--- config.mk ---
export PLATFORM = asap7
export DESIGN_NAME = io_bus_ctrl
export DESIGN_NICKNAME = d
export VERILOG_FILES = /design/src/rtl/io_bus_ctrl.sv
export SDC_FILE = /design/constraint.sdc
export NUM_CORES = 1
export LEC_CHECK = 0
export BUFFER_PORTS_ARGS = -buffer_cell BUFx2_ASAP7_75t_R
export CAP_MARGIN = 15
export CORE_UTILIZATION = 51
export CORNER = TC
export CTS_BUF_LIST = BUFx4_ASAP7_75t_R
export CTS_CLUSTER_DIAMETER = 5
export DETAILED_ROUTE_END_ITERATION = 8
export PLACE_DENSITY = 0.88
export SLEW_MARGIN = 25
export SYNTH_ARGS = -nofsm -noshare
export SYNTH_HDL_FRONTEND = slang
export SYNTH_SLANG_ARGS = --single-unit
--- constraint.sdc ---
# times in ps, capacitances in fF
create_clock -name clk -period 420 [get_ports clk]
set_input_delay 126 -clock clk [delete_from_list [all_inputs] [get_ports clk]]
set_output_delay 126 -clock clk [all_outputs]
set_load 2 [all_outputs]
--- src/rtl/io_bus_ctrl.sv ---
// -----------------------------------------------------------------------------
// io_bus_ctrl
//
// Memory-mapped I/O block that sits beside data RAM on the CPU bus.
//   9'h140  switches  read-only   {8'h00, sw_stable}
//   9'h100  LEDs      read/write  {8'h00, ledr}
//   9'h141  status    read-only   {14'h0, busy, chg}   (only with IO_STATUS_EN)
// All other addresses are not handled here, so io_en stays low for them.
//
// Reads are purely combinational: io_en and read_data are valid in the same
// cycle as the read command. Writes take effect at the clock edge.
//
// The slide switches are synchronised by two flops and then debounced. A new
// switch value is accepted only after it has held for DEBOUNCE_CYCLES cycles.
//
// Optional feature (compile-time macro IO_STATUS_EN):
//   Maps the status register at 9'h141. busy is high while a candidate value
//   is being timed. chg is a sticky flag that is set when a new switch value
//   is accepted. A status read clears chg at that edge, but an acceptance on
//   the same edge wins, so the flag stays set.
//
// Ports
//   clk         in   1   single clock, rising edge
//   reset       in   1   synchronous, active-high
//   mem_cmd     in   2   2'b00 write, 2'b01 read, others no-op
//   mem_addr    in   9   bus address, bit 8 = I/O space
//   write_data  in  16   store data; only [7:0] is used (LED register)
//   sw_in       in   8   raw asynchronous slide switches
//   read_data   out 16   read value, 16'h0000 when io_en is low
//   io_en       out  1   current read hits a mapped I/O register
//   ledr        out  8   LED register
// -----------------------------------------------------------------------------
module io_bus_ctrl #(
    parameter int DEBOUNCE_CYCLES = 4
) (
    input  logic        clk,
    input  logic        reset,
    input  logic [1:0]  mem_cmd,
    input  logic [8:0]  mem_addr,
    input  logic [15:0] write_data,
    input  logic [7:0]  sw_in,
    output logic [15:0] read_data,
    output logic        io_en,
    output logic [7:0]  ledr
);

    localparam logic [1:0]  CMD_WR   = 2'b00;
    localparam logic [1:0]  CMD_RD   = 2'b01;
    localparam logic [8:0]  ADDR_LED = 9'h100;
    localparam logic [8:0]  ADDR_SW  = 9'h140;
`ifdef IO_STATUS_EN
    localparam logic [8:0]  ADDR_STAT = 9'h141;
`endif
    localparam logic [19:0] C_DB     = 20'(DEBOUNCE_CYCLES);

    typedef enum logic {
        S_IDLE  = 1'b0,
        S_COUNT = 1'b1
    } state_t;

    state_t      r_state;
    state_t      w_state_next;
    logic [7:0]  r_sync1;
    logic [7:0]  r_sync2;      // sw_sync
    logic [7:0]  r_cand;
    logic [7:0]  w_cand_next;
    logic [7:0]  r_stable;
    logic [19:0] r_cnt;
    logic [19:0] w_cnt_next;
    logic        w_accept;
    logic [7:0]  r_led;
    logic        w_led_wr;

    // The upper store byte has no destination; only the LED byte is kept.
    logic [7:0]  w_unused_wdata;
    assign w_unused_wdata = write_data[15:8];

    assign w_led_wr = (mem_cmd == CMD_WR) && (mem_addr == ADDR_LED);
    assign ledr     = r_led;

    // -------------------------------------------------------------------------
    // Synchroniser, debounce state and LED register.
    // The 8 switch bits are synchronised independently. A skewed multi-bit
    // change only shows up as a short-lived candidate, and the debounce logic
    // restarts on it, so no coherent-capture scheme is needed.
    // -------------------------------------------------------------------------
    always_ff @(posedge clk) begin
        if (reset) begin
            r_sync1  <= 8'h00;
            r_sync2  <= 8'h00;
            r_state  <= S_IDLE;
            r_cand   <= 8'h00;
            r_cnt    <= 20'd0;
            r_stable <= 8'h00;
            r_led    <= 8'h00;
        end else begin
            r_sync1 <= sw_in;
            r_sync2 <= r_sync1;
            r_state <= w_state_next;
            r_cand  <= w_cand_next;
            r_cnt   <= w_cnt_next;
            if (w_accept) begin
                r_stable <= r_cand;
            end
            if (w_led_wr) begin
                r_led <= write_data[7:0];
            end
        end
    end

    // -------------------------------------------------------------------------
    // Debounce next-state logic.
    // In COUNT the checks run in this order:
    //   1. A return to the stable value cancels the candidate.
    //   2. A third value restarts timing on that value.
    //   3. Otherwise the candidate is accepted once it has held for the
    //      full period, or the count advances by one.
    // The count stops at the accept threshold, so it cannot wrap.
    // -------------------------------------------------------------------------
    always_comb begin
        w_state_next = r_state;
        w_cand_next  = r_cand;
        w_cnt_next   = r_cnt;
        w_accept     = 1'b0;
        case (r_state)
            S_IDLE: begin
                if (r_sync2 != r_stable) begin
                    w_state_next = S_COUNT;
                    w_cand_next  = r_sync2;
                    w_cnt_next   = 20'd1;
                end else begin
                    w_cnt_next   = 20'd0;
                end
            end
            S_COUNT: begin
                if (r_sync2 == r_stable) begin
                    w_state_next = S_IDLE;
                    w_cnt_next   = 20'd0;
                end else if (r_sync2 != r_cand) begin
                    w_cand_next  = r_sync2;
                    w_cnt_next   = 20'd1;
                end else if (r_cnt >= C_DB) begin
                    w_accept     = 1'b1;
                    w_state_next = S_IDLE;
                    w_cnt_next   = 20'd0;
                end else begin
                    w_cnt_next   = r_cnt + 20'd1;
                end
            end
            default: begin
                w_state_next = S_IDLE;
                w_cnt_next   = 20'd0;
            end
        endcase
    end

`ifdef IO_STATUS_EN
    // -------------------------------------------------------------------------
    // Sticky change flag. An acceptance has priority over the clear that a
    // status read performs on the same edge.
    // -------------------------------------------------------------------------
    logic r_chg;
    logic w_stat_rd;

    assign w_stat_rd = (mem_cmd == CMD_RD) && (mem_addr == ADDR_STAT);

    always_ff @(posedge clk) begin
        if (reset) begin
            r_chg <= 1'b0;
        end else if (w_accept) begin
            r_chg <= 1'b1;
        end else if (w_stat_rd) begin
            r_chg <= 1'b0;
        end
    end
`endif

    // -------------------------------------------------------------------------
    // Combinational read decode.
    // -------------------------------------------------------------------------
    always_comb begin
        io_en     = 1'b0;
        read_data = 16'h0000;
        if (mem_cmd == CMD_RD) begin
            case (mem_addr)
                ADDR_SW: begin
                    io_en     = 1'b1;
                    read_data = {8'h00, r_stable};
                end
                ADDR_LED: begin
                    io_en     = 1'b1;
                    read_data = {8'h00, r_led};
                end
`ifdef IO_STATUS_EN
                ADDR_STAT: begin
                    io_en     = 1'b1;
                    read_data = {14'h0000, (r_state == S_COUNT), r_chg};
                end
`endif
                default: begin
                    io_en     = 1'b0;
                    read_data = 16'h0000;
                end
            endcase
        end
    end

endmodule
* After elaboration in Yosys (flattened, before gate mapping)
Cells that the tools add are included.
** Word-level totals
- Bits of input ports :: 37
- Output and inout bits :: 25
- Flip-flop bits (word level) :: 61
- Logic and storage cells :: 45
** Operators by class
- Bitwise logic cells :: 1
- Add/sub/neg operators :: 1
- Multiplexer cells :: 22
- Reductions and logical operators :: 4
- Equal/unequal tests :: 9
- $lt $le $gt $ge :: 1
** Operators by type and width (number)
- $mux W20 :: 3
- $pmux W20 S2 :: 1
- $mux W8 :: 4
- $pmux W8 S2 :: 2
- $add A20 B1 Y20 const B :: 1
- $ge A20 B3 Y1 const B :: 1
- $eq A9 B9 Y1 const B :: 2
- $ne A8 B8 Y1 :: 2
- $mux W1 :: 11
- $eq A8 B8 Y1 :: 1
- $ne A2 B2 Y1 const B :: 2
- $reduce_and A3 Y1 :: 1
- $eq A2 B1 Y1 const B :: 1
- $logic_not A2 Y1 :: 1
- $ne A2 B1 Y1 const B :: 1
- $pmux W1 S2 :: 1
- $reduce_or A2 Y1 :: 1
- $logic_and A1 B1 Y1 :: 1
- $not A1 Y1 :: 1

* Logic depth before layout (Yosys ltp)
Gate-level depths: netlist of the first run.
- Depth in word-level cells :: 5
- Mapped depth :: 8
- Gate-level depth less buffers :: 5

* Worst setup path before layout of the first run
Ideal clock, no wire load.
- Kind :: input to output
- Start point :: input port mem_addr[2]
- End point :: output port read_data[0]
- Path buffers :: 1
- Slack :: -9.3 ps
- Arrival time :: 303.3 ps
- Stages on the path :: 6
- Data required time :: 294.0 ps
- Cell sequence :: OR4x1 -> OR4x1 -> OR2x2 -> BUFx2 -> OAI22x1 -> AND2x2
** On the way
- Longest elaborated chain between the ends :: 3
- Elaborated cells on any way between the ends :: 4
- Classes of those cells :: eq/ne: 2; mux: 2
** Ends and longest elaborated chain
- start: declaration :: RTL line 39 : input logic [8:0] mem_addr,
- $eq A9 B9 Y1 :: RTL line 185 : case (mem_addr)
- $pmux W8 S2 * :: RTL line 185
- $mux W8 * :: RTL line 184 : if (mem_cmd == CMD_RD) begin
- end: declaration :: RTL line 42 : output logic [15:0] read_data,
Mark *: on every way between the ends. The rest lies on a longest branch, timed or not.

* Worst setup path after layout of the first run
- Start point :: input port mem_addr[7]
- End point :: output port read_data[5]
Same word-level chain as after synthesis.

==> metrics.cfg, run 1 <==
[timing]
max_freq_mhz=2260
finalSetupViolCount=8
setup_ws_ps=-22.3
fin_crit_sh=1.05
tns_ps=-170
finalCriticalPeriod_ps=442
rsz0062_at_grt=yes
slew_headroom=0.602
fin_skew_ps=4.09
hold_viol=0
slew_violations=0
worst_pin_slew_ps=127
holdWs_ps=47.4

[clock_tree]
numCtsBuffers=9
clock_sinks=61
clk_pin_slew_worst_paths_ps=21
htreeDepth=3
cts-root-buf=BUFx4
cts_buffer_depth=2
hold_buffers=0
cts_tree=built
clk_latency_ps=62

[logic_synthesis]
netlist_area_um2=35.9
synth-seq-cells=61
yosysWarnings=1
async_flop_share=0
synth.yosys.seq_area_share=0.496
ys.flop_type=DFFHQNx1
synth.distinct_cells=26
syn_inst=230
syn_avg_cell_area_um2=0.156

[worst_setup_path]
crit_path_end_kind=output pin
crit_type=in -> out
cp_max_fo=8
cpLargestDelayFamily=simple AND/OR/NAND/NOR gates
cp_common_cell=OR4x1
cp.required_ps=294
worst-path-buf-inv=2
cp_slowest_stage_delay_ps=43
arrival_ps=316
cp_cell_sequence=BUFx6f, OR4x1, OR4x1, OR2x6, OAI22x1, AND2x2, BUFx3
cp_slowest_cell=OR4x1
start_kind=input port

[route]
vias=2202
firstDrtPassIters=2
drc=0
via_per_inst=6.13
drt-initial-drc-count=43
wl_um=569
ant_nets=0
wl_per_cell_um=1.58

[finish]
fill_cells=298
area_growth_pct=18.8
stdcell_count=359
ff_latch_area_um2=17.8
layout_commonest_cell=DFFHQNx1
num_antenna_cells=0
nNetsFinal=331
drive_gt1_frac=0.421
multi_input_area_um2=15.5
layout_common_cells=61 x DFFHQNx1, 33 x BUFx2, 28 x AND2x2, 25 x TIELOx1, 18 x INVx1

[floorplan]
rows=30
start_util=0.532
pin_count=62
die_y_um=10.4
die_area_um2=108
die_w_um=10.4
core_area_um2=67.4

[global_route]
grt-ovfl-total=0
grt_pass1_wl_um=970
grt_usage=0.0706
grt_start_max_net_pins=25
grt_pass1_vias=2194

[power_and_ir_drop]
peakVddDrop_mv=2.66
power_density_nw_per_um2=11100
power.leakage_nw=35.7

[flow_run]
timing.max_cap.violations=0

[placed_design]
dp.cells=342
gp_congestion=0.511
post-dp-hpwl_um=420
port_buffers=45

[status]
violations=negative setup slack
status=complete, but fails checks

[min_path]
hold_path_class=reg -> reg

layer usage:
metal | wire length [um] | part of all wire | GRT usage
M3 | 295 | 0.52 | 0.144
M7 | 0 | 0 | 0
M6 | 0 | 0 | 0
M2 | 194 | 0.34 | 0.133
M4 | 47 | 0.083 | 0.0331
M5 | 31 | 0.054 | 0.0352
Yosys cell counts, drive strengths merged, types with 2 or more instances:
cell / instances / area (um^2)
AND2: 28 / 2.45
AND4: 6 / 0.612
AND5: 3 / 0.350
AO21: 2 / 0.175
AOI211: 7 / 1.22
AOI221: 8 / 1.63
BUF: 20 / 1.79
DFFHQN: 61 / 17.8
INV: 18 / 0.787
NAND2: 12 / 1.05
NOR2: 10 / 0.875
OA211: 16 / 1.87
OAI21: 2 / 0.233
OAI22: 9 / 1.31
OR2: 2 / 0.175
OR3: 3 / 0.262
OR4: 4 / 0.408
XNOR2: 10 / 1.60
XOR2: 4 / 0.642
registers in the layout, summed over array words and instances (netlist names):
register  count
r_cnt        20
ledr          8
r_cand        8
r_stable      8
r_sync1       8
r_sync2       8
r_state       1
path summary, 6_finish.rpt:
| check | start | endpoint | slack (ps) | depth (start not counted) |
|---|---|---|---|---|
| setup reg to reg | r_cand[2]$_SDFFE_PP0P_ | r_stable[4]$_SDFFE_PP0P_ | 104 | 5 |
| hold reg to reg | r_sync1[1]$_SDFF_PP0_ | r_sync2[1]$_SDFF_PP0_ | 47 | 1 |
| hold / removal | r_sync1[1]$_SDFF_PP0_ | r_sync2[1]$_SDFF_PP0_ | 47 | 1 |
| setup / recovery | mem_addr[7] | read_data[5] | -22 | 7 |
repair_timing:
item,CTS,global route
setup buffers,0,1
endpoints found under the hold margin,0,0
gates resized for setup,19,2
pin swaps,4,3
endpoints found under the setup margin,8,8
where the power goes:
part / internal, mW / switching, mW
Sequential: 0.204 / 0.0197
Combinational: 0.0711 / 0.0685
Clock: 0.0450 / 0.0664
cell type report:
| type | count | share of cell area |
|---|---|---|
| tie cells | 25 | 0.0257 |
| repair buffers | 49 | 0.0989 |
| well taps | 60 | 0.0411 |
| flip-flops and latches | 61 | 0.418 |
| inverters | 18 | 0.0185 |
| clock buffers | 9 | 0.0216 |
| clock inverters | 7 | 0.0123 |
| multi-input cells | 130 | 0.364 |
cells by family after synthesis:
group / after synthesis / share of synthesized area
simple gates: 70 / 0.180
other cells: 1 / 0.00122
xor+xnor: 14 / 0.0626
flops: 61 / 0.496
buf+inv: 38 / 0.0720
compound gates: 46 / 0.188
metrics by stage:
stage	utilization	area, um^2	power [mW]	setup slack, ps
2_1_floorplan	-	36.9	0.357	0.789
3_3_place_gp	0.601	40.5	0.367	-31.2
3_5_place_dp	0.601	40.5	0.369	-35.1
4_1_cts	0.630	42.4	0.474	-22.3
5_1_grt	0.632	42.6	0.489	-26.8
6_report	0.632	42.6	0.475	-22.3
(Power assumes the default switching activity.)
==> run 2: changes to the inputs <==
==> config.mk (replaced) <==
export PLATFORM = asap7
export DESIGN_NAME = io_bus_ctrl
export DESIGN_NICKNAME = d
export VERILOG_FILES = /design/src/rtl/io_bus_ctrl.sv
export SDC_FILE = /design/constraint.sdc
export NUM_CORES = 1
export LEC_CHECK = 0
export CAP_MARGIN = 15
export CORE_UTILIZATION = 58
export CORNER = TC
export CTS_BUF_LIST = BUFx4_ASAP7_75t_R
export CTS_CLUSTER_DIAMETER = 5
export DETAILED_ROUTE_END_ITERATION = 8
export DONT_BUFFER_PORTS = 1
export PLACE_DENSITY = 0.87
export SLEW_MARGIN = 25
export SYNTH_ARGS = -nofsm -noshare
export SYNTH_HDL_FRONTEND = slang
export SYNTH_SLANG_ARGS = --single-unit
==> metrics.cfg, run 2 (same netlist as run 1, synthesis figures left out) <==
[status]
status=completed

[worst_setup_path]
ff2ff_path_depth=5
worst-path-buf-inv=0
cp_slowest_stage_delay_ps=44
rrSetupSlack_ps=107
cp_slowest_cell=OR4x1
cpLargestDelayFamily=simple AND/OR/NAND/NOR gates
arrival_ps=288
cp_cell_sequence=OR4x1, OR4x1, OR2x6, OAI22x1, AND2x2
cp_max_fo=8
crit_type=in -> out
cp.required_ps=294
start_kind=input port
crit_path_end_kind=output pin
worst-path-stages=5
cp_common_cell=OR4x1

[floorplan]
pin_count=62
start_util=0.606
die_area_um2=97.3
die_w_um=9.86
die_y_um=9.86
core_area_um2=59.2
rows=28

[min_path]
hold_path_depth=1
hold_path_class=reg -> reg

[placed_design]
port_buffers=0
gp_congestion=0.509
placed_cell_area_um2=36.9
dp.cells=291
place_worst_setup_slack_ps=0.261
post-dp-hpwl_um=383

[clock_tree]
htreeDepth=3
clk_pin_slew_worst_paths_ps=21
cts-root-buf=BUFx4
clk_latency_ps=62
numCtsBuffers=9
cts_tree=built
cts_setup_buffers=0
clock_sinks=61
cts_buffer_depth=2

[finish]
ff_latch_area_um2=17.8
nNetsFinal=283
layout_commonest_cell=DFFHQNx1
stdcell_count=307
largest_reg_flops=20
num_antenna_cells=0
fill_cells=279
layout_common_cells=61 x DFFHQNx1, 28 x AND2x2, 25 x TIELOx1, 18 x INVx1, 16 x OA211x2
drive_gt1_frac=0.311
fin_area_um2=38.4
area_growth_pct=7.08
regMostFlops=r_cnt
multi_input_area_um2=15.5

[power_and_ir_drop]
power_mw=0.464
power.leakage_nw=29.3
peakVddDrop_mv=2.89
power_density_nw_per_um2=12100

[route]
route.m3.wl_um=245
wl_m2_um=184
m4_length_um=43
wl_per_cell_um=1.69
wl_um=520
drc=0
vias=1980
ant_nets=0
drt-initial-drc-count=34
firstDrtPassIters=3
via_per_inst=6.45

[timing]
fin_skew_ps=4.11
rsz0062_at_grt=no
slew_headroom=0.586
slew_violations=0
fin_crit_sh=0.986
worst_pin_slew_ps=133
finalCriticalPeriod_ps=414
finalSetupViolCount=0
max_freq_mhz=2410
setup_ws_ps=5.78
hold_viol=0
tns_ps=0

[global_route]
grt-ovfl-total=0
grt_pass1_vias=1970
grt_usage=0.0695
grt_start_max_net_pins=26
grt_pass1_wl_um=841

[flow_run]
timing.max_cap.violations=0

-- run 2: cell types whose count changed in the layout (fill, tap and decap cells not counted) --
cell | previous run | this run
BUFx2 | 33 | 0
BUFx3 | 9 | 0
BUFx4 | 9 | 10
BUFx6f | 7 | 1
INVx2 | 2 | 4
INVx3 | 3 | 1
INVx5 | 1 | 0
-- run 2: metal layers --
metal / global-route usage / share of wire / vias up
M4: 0.0275 / 0.083 / 51
M1: - / - / 794
M6: 0 / 0 / 0
M7: 0 / 0 / -
M3: 0.132 / 0.47 / 112
M2: 0.133 / 0.35 / 1023
M5: 0.0512 / 0.088 / 0
-- run 2: cell type report --
type,instances,share of cell area
Clock inverter,6,0.0103
Tap cell,56,0.0425
Inverter,18,0.0205
Tie cell,25,0.0285
Sequential cell,61,0.463
Clock buffer,10,0.0266
Timing Repair Buffer,1,0.00380
Multi-Input combinational cell,130,0.404
-- run 2: repair_timing --
action,4_1_cts,5_1_grt
setup endpoints to repair,4,0
gates resized for setup,1,0
hold buffers,0,0
-- run 2: worst paths after layout --
| kind | from | end |
|---|---|---|
| worst max-delay path | mem_addr[2] | read_data[1] |
| worst min-delay path | r_sync1[0]$_SDFF_PP0_ | r_sync2[0]$_SDFF_PP0_ |
| worst max register to register | r_cand[2]$_SDFFE_PP0P_ | r_stable[7]$_SDFFE_PP0P_ |
| worst min register to register | r_sync1[0]$_SDFF_PP0_ | r_sync2[0]$_SDFF_PP0_ |
-- run 2: where the power goes --
group / internal, mW / switching, mW
clock network: 0.0469 / 0.0616
registers: 0.204 / 0.0195
logic: 0.0670 / 0.0650
-- run 2: metrics by stage --
step                      hold WS [ps]  utilization
final                             45.8        0.649
after global routing              46.0        0.649
after CTS                         45.9        0.649
after detailed placement          48.4        0.623
after global placement            48.1        0.623
after floorplan                   48.9            -
